===== src/rtl/alu_seq_core.sv =====
// Operand-load ALU: A/B loaded from a shared bus, single-cycle logic/arith ops,
// and an optional WIDTH-cycle shift-add multiplier. Result and flags stay registered.
module alu_seq_core #(
  parameter int WIDTH  = 4,
  parameter bit MUL_EN = 1'b1
) (
  input  logic               clk,
  input  logic               rst,
  input  logic [WIDTH-1:0]   data_in,
  input  logic               ld_a,
  input  logic               ld_b,
  input  logic [2:0]         op,
  input  logic               start,
  output logic               busy,
  output logic               done,
  output logic [2*WIDTH-1:0] result,
  output logic               flag_zero,
  output logic               flag_carry,
  output logic               flag_neg
);
  localparam int CW = $clog2(WIDTH + 1);

  typedef enum logic {IDLE, MUL} state_t;

  typedef struct packed {
    logic [2*WIDTH-1:0] res;
    logic               carry;
  } alu_out_t;

  state_t             state, state_nxt;
  logic [WIDTH-1:0]   a_q, b_q, mplier;
  logic [2*WIDTH-1:0] mcand, acc, acc_nxt;
  logic [CW-1:0]      cnt;
  logic [WIDTH:0]     sum, diff;
  alu_out_t           sc;
  logic               mul_go, last_iter;

  assign mul_go    = MUL_EN && (op == 3'b111);
  assign last_iter = (cnt == CW'(WIDTH - 1));
  assign acc_nxt   = acc + (mplier[0] ? mcand : '0);
  assign sum       = {1'b0, a_q} + {1'b0, b_q};
  assign diff      = {1'b0, a_q} - {1'b0, b_q};
  assign busy      = (state == MUL);

  always_comb begin
    state_nxt = state;
    case (state)
      IDLE:    if (start && mul_go) state_nxt = MUL;
      MUL:     if (last_iter) state_nxt = IDLE;
      default: state_nxt = IDLE;
    endcase
  end

  // Single-cycle ops only ever populate the low half; op 111 without a multiplier lands in default (all zero).
  always_comb begin
    sc = '0;
    case (op)
      3'b000: begin sc.res[WIDTH-1:0] = sum[WIDTH-1:0];  sc.carry = sum[WIDTH];  end
      3'b001: begin sc.res[WIDTH-1:0] = diff[WIDTH-1:0]; sc.carry = diff[WIDTH]; end
      3'b010: sc.res[WIDTH-1:0] = a_q & b_q;
      3'b011: sc.res[WIDTH-1:0] = a_q | b_q;
      3'b100: sc.res[WIDTH-1:0] = a_q ^ b_q;
      3'b101: sc.res[WIDTH-1:0] = (32'(b_q) >= WIDTH) ? '0 : (a_q << b_q);
      3'b110: sc.res[WIDTH-1:0] = (32'(b_q) >= WIDTH) ? '0 : (a_q >> b_q);
      default: sc = '0;
    endcase
  end

  always_ff @(posedge clk) begin
    if (rst) state <= IDLE;
    else     state <= state_nxt;
  end

  always_ff @(posedge clk) begin
    if (rst) begin
      a_q        <= '0;
      b_q        <= '0;
      mcand      <= '0;
      mplier     <= '0;
      acc        <= '0;
      cnt        <= '0;
      result     <= '0;
      flag_zero  <= 1'b0;
      flag_carry <= 1'b0;
      flag_neg   <= 1'b0;
      done       <= 1'b0;
    end else begin
      done <= 1'b0;
      case (state)
        IDLE: begin
          if (ld_a) a_q <= data_in;
          if (ld_b) b_q <= data_in;
          // Start samples the pre-load operands; the load above still lands.
          if (start) begin
            if (mul_go) begin
              mcand  <= {{WIDTH{1'b0}}, a_q};
              mplier <= b_q;
              acc    <= '0;
              cnt    <= '0;
            end else begin
              result     <= sc.res;
              flag_carry <= sc.carry;
              flag_zero  <= (sc.res == '0);
              flag_neg   <= sc.res[WIDTH-1];
              done       <= 1'b1;
            end
          end
        end
        MUL: begin
          acc    <= acc_nxt;
          mcand  <= mcand << 1;
          mplier <= mplier >> 1;
          cnt    <= cnt + 1'b1;
          if (last_iter) begin
            result     <= acc_nxt;
            flag_carry <= |acc_nxt[2*WIDTH-1:WIDTH];
            flag_zero  <= (acc_nxt == '0);
            flag_neg   <= acc_nxt[WIDTH-1];
            done       <= 1'b1;
            cnt        <= '0;
          end
        end
        default: ;
      endcase
    end
  end
endmodule

===== config.mk =====
export PLATFORM = ihp-sg13g2
export DESIGN_NAME = alu_seq_core
export DESIGN_NICKNAME = d
export VERILOG_FILES = /design/src/rtl/alu_seq_core.sv
export SDC_FILE = /design/constraint.sdc
export NUM_CORES = 1
export LEC_CHECK = 0
export ABC_AREA = 1
export BUFFER_PORTS_ARGS = -buffer_cell sg13g2_buf_2
export CAP_MARGIN = 20
export CORE_ASPECT_RATIO = 0.6
export CORE_MARGIN = 20
export CORE_UTILIZATION = 55
export CTS_BUF_LIST = sg13g2_buf_8
export CTS_CLUSTER_DIAMETER = 40
export DETAILED_ROUTE_END_ITERATION = 16
export GPL_TIMING_DRIVEN = 0
export HOLD_SLACK_MARGIN = 0.06
export PLACE_DENSITY = 0.76
export SLEW_MARGIN = 20
export SYNTH_ARGS = -nofsm -noshare
export SYNTH_HDL_FRONTEND = slang
export SYNTH_SLANG_ARGS = --single-unit

===== constraint.sdc =====
create_clock -name clk -period 2.5 [get_ports clk]
set_input_delay 0.5 -clock clk [delete_from_list [all_inputs] [get_ports clk]]
set_output_delay 0.5 -clock clk [all_outputs]
set_load 0.02 [all_outputs]

==> results of run 1 <==
## layout make-up
type / instances / share of cell area [%]
buffer: 13 / 2.116
clock buffer: 9 / 3.751
clock inverter: 5 / 0.4809
inverter: 41 / 4.040
multi-input combinational: 257 / 41.65
sequential: 43 / 37.22
tie: 43 / 5.515
timing repair buffer: 35 / 5.226
## routing by layer
layer   wire, µm  up-vias
Metal4       196        0
Metal3      5361       50
Metal5         0        -
Metal2      4125     1121
Metal1         -     1353
## sequential cells by signal, summed over array words and instances, names as in the netlist
register    cells
cnt             3
b_q             4
flag_zero       1
result          8
mcand           8
done            1
acc             8
mplier          4
busy            1
flag_carry      1
a_q             4
## through the flow
step                      util (%)  setup WS [ns]  hold slack, ns  cells  instance area, µm²
after global routing         69.04         0.4166          0.2891    446                5659
after global placement       65.05         0.5651          0.2661    420                5333
after detailed placement     66.11         0.4505          0.2686    432                5420
final                        69.04         0.6075          0.2739    446                5659
after floorplan                  -          1.058          0.2570    397                5124
after CTS                    69.04         0.6250          0.2781    446                5659
## logic make-up after synthesis
family / after synthesis
compound gates: 100
buf+inv: 54
flops: 43
simple gates: 147
other cells: 1
xor+xnor: 10
## cells in the final DEF, fill, tap and decap left out
| cell | count |
|---|---|
| inv_1 | 43 |
| xnor2_1 | 3 |
| nand2_1 | 48 |
| a21o_1 | 2 |
| a22oi_1 | 7 |
| o21ai_1 | 39 |
| nor2b_1 | 10 |
| nor2_1 | 29 |
| and2_1 | 2 |
| nor2b_2 | 2 |
| a221oi_1 | 5 |
| buf_1 | 19 |
| nor3_1 | 13 |
| buf_2 | 28 |
| a21oi_1 | 46 |
| a21oi_2 | 1 |
| nand4_1 | 2 |
| nand3_1 | 16 |
| and3_1 | 1 |
| inv_2 | 3 |
| nand2_2 | 11 |
| dfrbpq_1 | 43 |
| xor2_1 | 7 |
| buf_8 | 10 |
| nor2_2 | 3 |
| tiehi | 43 |
| nor4_1 | 2 |
| nand2b_1 | 4 |
| nand3b_1 | 4 |
## critical path: stages
cell and delay (ns):
buf_2 0.08, inv_1 0.07, nor3_1 0.25, nand2_1 0.13, nand2_1 0.17, inv_1 0.21
buf_1 0.16, buf_1 0.18, a221oi_1 0.17
## final timing paths
check	slack, ns	startpoint	cells past startpoint	endpoint
setup / recovery	0.61	op[0]	9	mplier[1]$_SDFFE_PP0P_
hold / removal	0.27	cnt[2]$_SDFFE_PP0P_	1	cnt[2]$_SDFFE_PP0P_
setup reg to reg	0.61	busy$_SDFF_PP0_	10	acc[6]$_SDFFE_PP0P_
hold reg to reg	0.27	cnt[2]$_SDFFE_PP0P_	1	cnt[2]$_SDFFE_PP0P_
## power by group through the flow
stage	sequential [mW]	combinational [mW]	clock [mW]
final	0.980	0.164	0.449
after global routing	0.982	0.183	0.480
after CTS	0.980	0.160	0.457
after detailed placement	0.988	0.160	0
after global placement	0.987	0.151	0
after floorplan	0.987	0.106	0
==> results_dict.tcl, run 1 <==
set metrics [dict create \
    status "complete, no violations" \
    cts_buffer_depth 2 \
    use_metal4_pct 0 \
    area_growth_pct 17.43 \
    clock_sinks 43 \
    drive_above_1_share_pct 13.00 \
    synth_top_cell_area_share_pct 43.71 \
    die_height_um 112.5 \
    syn_avg_cell_area_um2 13.57 \
    use_metal2_pct 15.36 \
    required_ns 2.53 \
    netSwitchingPower_mw 0.3043 \
    startpoint_type "input pin" \
    fanout_violations 0 \
    wirelength_um 9683 \
    fin_crit_sh_pct 75.70 \
    maxSlewHeadroom_pct 85.50 \
    cts_buffers 9 \
    drc 0 \
    cts_tree "built" \
    ys_seq_area_share_pct 43.71 \
    multi_input_area_mm2 0.002357 \
    root_buffer "buf_8" \
    muxShareOfSynthArea_pct 0 \
    syn_area_mm2 0.004819 \
    grt_pass1_wl_um 15430 \
    worst-slew-pin-transition_ns 0.3635 \
    critical_path_class "in -> reg" \
    grt_antenna_before_repair 0 \
    postCtsSetupRepairBufs 0 \
    first_iter_violations 93 \
    routed-via-count 2524 \
    synth.most_common_cell "nand2_1" \
    yosysUniqueCellTypes 29 \
    fillers 409 \
    initial_utilization_pct 58.79 \
    synth_area_leader_cell "dfrbpq_1" \
    row_count 18 \
    clk_pin_slew_ns 0.03 \
    critPathMaxFanout 8 \
    dr.pass1.iters 4 \
    grt.overflow.total 0 \
    cts_hold_buf 0 \
    wire_per_inst_um 21.71 \
    diodes 0 \
    core-area_mm2 0.008197 \
    crit_path_end_kind "register" \
    ys_top_cells_by_count "nand2_1, a21oi_1, dfrbpq_1" \
    ys_ff_latch 43 \
    antenna_left 0 \
    internal_power_mw 1.288 \
    synthFlopType "dfrbpq_1" \
    ff_latch_area_mm2 0.002107 \
    grt_use_total_pct 7.548 \
    synth_compound_area_share_pct 19.91 \
    final_nets 455 \
    arrival_ns 1.92 \
    timing.setup.tns_ns 0 \
    h-tree-depth 3 \
    hold_violations 0 \
    grt_use_metal3_pct 14.81 \
    taps 0 \
    slew_violations 0 \
    gr-max-usage-layer "Metal2" \
    die_w_um 160.8 \
    viasPerCell 5.659 \
    cts.repair.resized 0 \
    p_sw_share_pct 19.10 \
    yosys.area_share.simple_pct 25.98 \
    yosys_warnings 1 \
    drv_cap 0 \
    insertion_delay_ns 0.17 \
    combPwrFrac_pct 10.3 \
    leakage_nw 185.9 \
    p_per_area_mw_per_mm2 281.5 \
    vdd_drop_max_mv 3.303 \
    die-area_mm2 0.01810 \
    portBuffers 23 \
    grt_pass1_vias 2552 \
    ys_top_cells_by_area "dfrbpq_1, a21oi_1, o21ai_1, nand2_1, nor2_1" \
    yosys.area_share.xor_xnor_pct 3.012 \
    seq_power_share_pct 61.5 \
    ios 25 \
    pwr-share-clk_pct 28.2 \
    p_total_mw 1.593 \
    period_minus_slack_ns 1.892 \
    hp-class "reg -> reg" \
    rsz0062_at_grt "no" \
    dp.final_hpwl_um 7915 \
    synth_comb_area_leader "simple AND/OR/NAND/NOR gates" \
    postSynthCellCount 355 \
    setup_violations 0 \
    max_freq_mhz 528.4 \
    fin_skew_ns 0.002670 \
    gp_congestion 0.4944 \
    grt_max_degree 9 \
]
No activity file was read; power rests on OpenSTA's default activity.
==> run 2, diff against run 1 <==
--- a/config.mk
+++ b/config.mk
@@ -16,7 +16,7 @@
 export DETAILED_ROUTE_END_ITERATION = 16
 export GPL_TIMING_DRIVEN = 0
 export HOLD_SLACK_MARGIN = 0.06
-export PLACE_DENSITY = 0.76
+export PLACE_DENSITY = 0.79
 export SLEW_MARGIN = 20
 export SYNTH_ARGS = -nofsm -noshare
 export SYNTH_HDL_FRONTEND = slang
==> constraint.sdc (replaced) <==
create_clock -name clk -period 1.7 [get_ports clk]
set_input_delay 0.34 -clock clk [delete_from_list [all_inputs] [get_ports clk]]
set_output_delay 0.34 -clock clk [all_outputs]
set_load 0.02 [all_outputs]
==> results_dict.tcl, run 2 (synthesis results as in run 1) <==
set metrics [dict create \
    status "complete, no violations" \
    antenna_left 0 \
    final_cells 449 \
    fanout_violations 0 \
    required_ns 1.72 \
    row_count 18 \
    die_w_um 160.8 \
    max_freq_mhz 623.2 \
    core-area_mm2 0.008197 \
    top_regs "acc: 8 flops, mcand: 8 flops, result: 8 flops" \
    grt_pass1_wl_um 16030 \
    clk_pin_slew_ns 0.03 \
    internal_power_mw 1.899 \
    cts_buffer_depth 2 \
    leakage_nw 177.7 \
    grt_max_degree 9 \
    maxUsedRoutingLayer "Metal5" \
    drc 0 \
    routed-via-count 2673 \
    cts_hold_buf 0 \
    grt_pass1_vias 2654 \
    p_per_area_mw_per_mm2 410.2 \
    dp_cells 432 \
    hold_start "cnt[2]$_SDFFE_PP0P_" \
    gp_congestion 0.4824 \
    mostFrequentLayoutCells "nand2_1, a21oi_1, tiehi" \
    initial_utilization_pct 58.79 \
    drive_above_1_share_pct 15.14 \
    fin_skew_ns 0.002439 \
    viasPerCell 5.953 \
    critical_path_class "in -> reg" \
    first_iter_violations 188 \
    area_growth_pct 18.60 \
    min_path_cells 1 \
    clock_sinks 43 \
    min_to "cnt[2]$_SDFFE_PP0P_" \
    dr.pass1.iters 4 \
    final_nets 458 \
    r2r-start "b_q[1]$_SDFFE_PP0P_" \
    wl_metal3_um 5312 \
    setup_violations 0 \
    dp.final_hpwl_um 8067 \
    slew_violations 0 \
    wire_per_inst_um 22.65 \
    arrival_ns 1.63 \
    critPathMaxFanout 8 \
    netSwitchingPower_mw 0.4457 \
    wl_metal2_um 4446 \
    p_total_mw 2.345 \
    portBuffers 23 \
    rsz0062_at_grt "no" \
    reg2regPathDepth 15 \
    cts_tree "built" \
    startpoint_type "input pin" \
    h-tree-depth 3 \
    insertion_delay_ns 0.17 \
    crit_path_end_kind "register" \
    drv_cap 0 \
    root_buffer "buf_8" \
    worst-slew-pin-transition_ns 0.3816 \
    fin_crit_sh_pct 94.38 \
    grt_antenna_before_repair 0 \
    timing.rr.end "flag_zero$_SDFFE_PP0P_" \
    grt_use_total_pct 7.736 \
    p_sw_share_pct 19.01 \
    taps 0 \
    cts_buffers 9 \
    hp-class "reg -> reg" \
    wl_metal4_um 368 \
    rrSetupSlack_ns 0.11 \
    wirelength_um 10170 \
    pwr-share-clk_pct 27.9 \
    combPwrFrac_pct 10.6 \
    die-area_mm2 0.01810 \
    period_minus_slack_ns 1.605 \
    die_height_um 112.5 \
    ios 25 \
    vdd_drop_max_mv 5.339 \
    grt.overflow.total 0 \
    layout_commonest_cell "nand2_1" \
    diodes 0 \
    hold_violations 0 \
    seq_power_share_pct 61.5 \
    maxSlewHeadroom_pct 84.78 \
]
[run 2: power groups by stage]
stage | clock (mW) | sequential, mW | combinational (mW)
after detailed placement | 0 | 1.45 | 0.236
final | 0.653 | 1.44 | 0.249
after CTS | 0.665 | 1.44 | 0.238
after global routing | 0.697 | 1.44 | 0.277
after global placement | 0 | 1.45 | 0.221
after floorplan | 0 | 1.45 | 0.156
[run 2: what timing repair did]
item | 4_1_cts | 5_1_grt
setup endpoints to repair | 10 | 14
pin swaps | 0 | 3
endpoints found under the hold margin | 0 | 0
resized for setup | 3 | 8
setup buffers | 0 | 3
[run 2: per-stage QoR]
step           hold slack, ns  instance area [µm²]  setup TNS [ns]  utilization [%]  setup WS [ns]
6_report               0.2854                 5715               0            69.72        0.09548
5_1_grt                0.2901                 5715               0            69.72        0.01026
4_1_cts                0.2879                 5672               0            69.19        0.01988
3_5_place_dp           0.2680                 5420          -1.209            66.11        -0.1746
3_3_place_gp           0.2657                 5333         -0.2482            65.05       -0.05862
2_1_floorplan          0.2570                 5124               0                -         0.4020
[run 2: cell type report]
type / instances / area (µm²)
fillers: 434 / 2482
inverters: 41 / 232.2
clock buffers: 9 / 212.3
clock inverters: 5 / 27.22
plain buffers: 13 / 119.8
multi-input cells: 257 / 2373
flip-flops and latches: 43 / 2108
tie cells: 43 / 312.1
repair buffers: 38 / 330.2
[run 2: worst max path at each step]
stage	startpoint	end	slack, ns	cells past startpoint
4_1_cts	busy$_SDFF_PP0_	mcand[4]$_SDFFE_PP0P_	0.02	10
3_5_place_dp	op[0]	mplier[0]$_SDFFE_PP0P_	-0.17	9
2_1_floorplan	mplier[0]$_SDFFE_PP0P_	flag_carry$_SDFFE_PP0P_	0.40	14
6_report	op[0]	mplier[0]$_SDFFE_PP0P_	0.1	9
5_1_grt	b_q[1]$_SDFFE_PP0P_	flag_zero$_SDFFE_PP0P_	0.01	15
3_3_place_gp	op[0]	mplier[2]$_SDFFE_PP0P_	-0.06	8
[run 2: worst max-delay path: stages]
cell and delay [ns]:
buf_2 0.08, inv_1 0.07, nor3_1 0.24, nand2_1 0.15, nand2_2 0.13, inv_2 0.12
buf_1 0.13, buf_1 0.18, a221oi_1 0.18
[run 2: routing by layer]
layer | up-vias | track usage [%]
Metal5 | - | 0
Metal4 | 5 | 0
Metal3 | 79 | 14.37
Metal2 | 1226 | 16.84
Metal1 | 1363 | -
==> run 3, diff against run 2 <==
--- a/config.mk
+++ b/config.mk
@@ -8,15 +8,17 @@
 export ABC_AREA = 1
 export BUFFER_PORTS_ARGS = -buffer_cell sg13g2_buf_2
 export CAP_MARGIN = 20
+export CELL_PAD_IN_SITES_DETAIL_PLACEMENT = 1
+export CELL_PAD_IN_SITES_GLOBAL_PLACEMENT = 2
 export CORE_ASPECT_RATIO = 0.6
 export CORE_MARGIN = 20
-export CORE_UTILIZATION = 55
+export CORE_UTILIZATION = 35
 export CTS_BUF_LIST = sg13g2_buf_8
 export CTS_CLUSTER_DIAMETER = 40
 export DETAILED_ROUTE_END_ITERATION = 16
 export GPL_TIMING_DRIVEN = 0
 export HOLD_SLACK_MARGIN = 0.06
-export PLACE_DENSITY = 0.79
+export PLACE_DENSITY_LB_ADDON = 0.1
 export SLEW_MARGIN = 20
 export SYNTH_ARGS = -nofsm -noshare
 export SYNTH_HDL_FRONTEND = slang
==> results_dict.tcl, run 3 (synthesis results as in run 1) <==
set metrics [dict create \
    max_freq_mhz 633.5 \
    root_buffer "buf_8" \
    critical_path_class "in -> reg" \
    p_total_mw 2.378 \
    h-tree-depth 3 \
    path_cells "buf_2, inv_1, nor3_1, nand2_1, nand2_2, inv_2, buf_1, buf_2, a221oi_1" \
    die-area_mm2 0.02506 \
    arrival_ns 1.61 \
    core-area_mm2 0.01315 \
    critPathMaxStageDelay_ns 0.25 \
    top_regs "acc: 8 flops, mcand: 8 flops, result: 8 flops" \
    worst_path_max_delay_cell "nor3_1" \
    insertion_delay_ns 0.18 \
    ff_latch_area_mm2 0.002107 \
    p_per_area_mw_per_mm2 413.5 \
    finish.instance_area_mm2 0.005752 \
    grt_antenna_before_repair 0 \
    dp.final_hpwl_um 9472 \
    cts_buffer_depth 2 \
    gp_congestion 0.4749 \
    multi_input_area_mm2 0.002402 \
    dr.pass1.iters 4 \
    worst_slack_ns 0.1214 \
    grt_use_total_pct 6.462 \
    slew_violations 0 \
    clock_sinks 43 \
    taps 0 \
    cts_hold_buf 0 \
    critPathBufInv 5 \
    routed-via-count 2531 \
    wl_metal3_um 6661 \
    setup_violations 0 \
    drc 0 \
    portBuffers 23 \
    row_count 23 \
    cts_buffers 9 \
    fillers 971 \
    final_nets 458 \
    area_growth_pct 19.35 \
    period_minus_slack_ns 1.579 \
    die_height_um 130.9 \
    cp_top_family "buffers and inverters" \
    vdd_drop_max_mv 6.375 \
    fanout_violations 0 \
    crit_path_end_kind "register" \
    drv_cap 0 \
    hold_ws_ns 0.2864 \
    place_ws_ns -0.2641 \
    viasPerCell 5.637 \
    wirelength_um 11590 \
    leakage_nw 441.4 \
    fin_skew_ns 0.004256 \
    die_w_um 191.5 \
    ios 25 \
    initial_utilization_pct 36.66 \
    worst-slew-pin-transition_ns 0.3379 \
    antenna_left 0 \
    grt_pass1_vias 2842 \
    wire_per_inst_um 25.82 \
    first_iter_violations 90 \
    cpMostUsedCell "buf_2" \
    hp-class "reg -> reg" \
    hold_violations 0 \
    startpoint_type "input pin" \
    grt.overflow.total 0 \
    grt_pass1_wl_um 18200 \
    required_ns 1.73 \
    drive_above_1_share_pct 16.26 \
    grt_max_degree 9 \
    maxSlewHeadroom_pct 86.53 \
    wl_metal4_um 34 \
    cts_tree "built" \
    diodes 0 \
    critPathMaxFanout 8 \
    postPlaceCellArea_mm2 0.005420 \
    status "complete, no violations" \
    clk_pin_slew_ns 0.03 \
    mostFrequentLayoutCells "nand2_1, a21oi_1, dfrbpq_1, tiehi, inv_1" \
    fin_crit_sh_pct 92.86 \
    layout_commonest_cell "nand2_1" \
    wl_metal2_um 4897 \
]
[run 3: changes by cell type in the layout (fill, tap and decap cells not counted)]
cell	delta
nor3_1	-4
nor3_2	+4
buf_1	-1
buf_4	+1
dfrbpq_1	+1
dfrbpq_2	-1
inv_1	-1
inv_2	+1
[run 3: final timing paths]
kind                                 end                    from  cells after the start  slack (ns)
setup / recovery  mplier[1]$_SDFFE_PP0P_                   op[1]                      9        0.12
hold / removal       cnt[2]$_SDFFE_PP0P_     cnt[2]$_SDFFE_PP0P_                      1        0.29
setup reg to reg  flag_zero$_SDFFE_PP0P_  mplier[0]$_SDFFE_PP0P_                     13        0.13
hold reg to reg      cnt[2]$_SDFFE_PP0P_     cnt[2]$_SDFFE_PP0P_                      1        0.29
[run 3: report_power, final]
part           internal (mW)  total, mW  switching [mW]
sequential              1.42       1.44          0.0242
clock                  0.398      0.679           0.281
combinational         0.0859      0.258           0.172
total                   1.90       2.38           0.477
[run 3: what timing repair did]
action / in CTS / in global routing
pin swaps: 0 / 2
gates resized for setup: 7 / 10
endpoints found under the setup margin: 15 / 4
endpoints found under the hold margin: 0 / 0
setup buffers: 0 / 3
[run 3: layer usage]
| metal | track usage [%] | part of all wire (%) | vias to the layer above |
|---|---|---|---|
| Metal1 | - | - | 1361 |
| Metal4 | 0 | 0.29 | 0 |
| Metal2 | 12.25 | 42 | 1158 |
| Metal5 | 0 | 0 | - |
| Metal3 | 13.37 | 57 | 12 |
[run 3: cell type report]
type,count,area share (%)
Clock inverter,5,0.4732
Buffer,13,2.082
Tie cell,43,5.426
Sequential cell,43,36.62
Inverter,41,4.069
Multi-Input combinational cell,257,41.77
Clock buffer,9,3.691
Timing Repair Buffer,38,5.867
[run 3: metrics by stage]
step                      cells    TNS [ns]  util [%]
after CTS                   446           0     43.20
final                       449           0     43.75
after detailed placement    432      -2.262     41.23
after global routing        449  -0.0007773     43.75
after floorplan             397           0         -
after global placement      420      -1.109     40.57
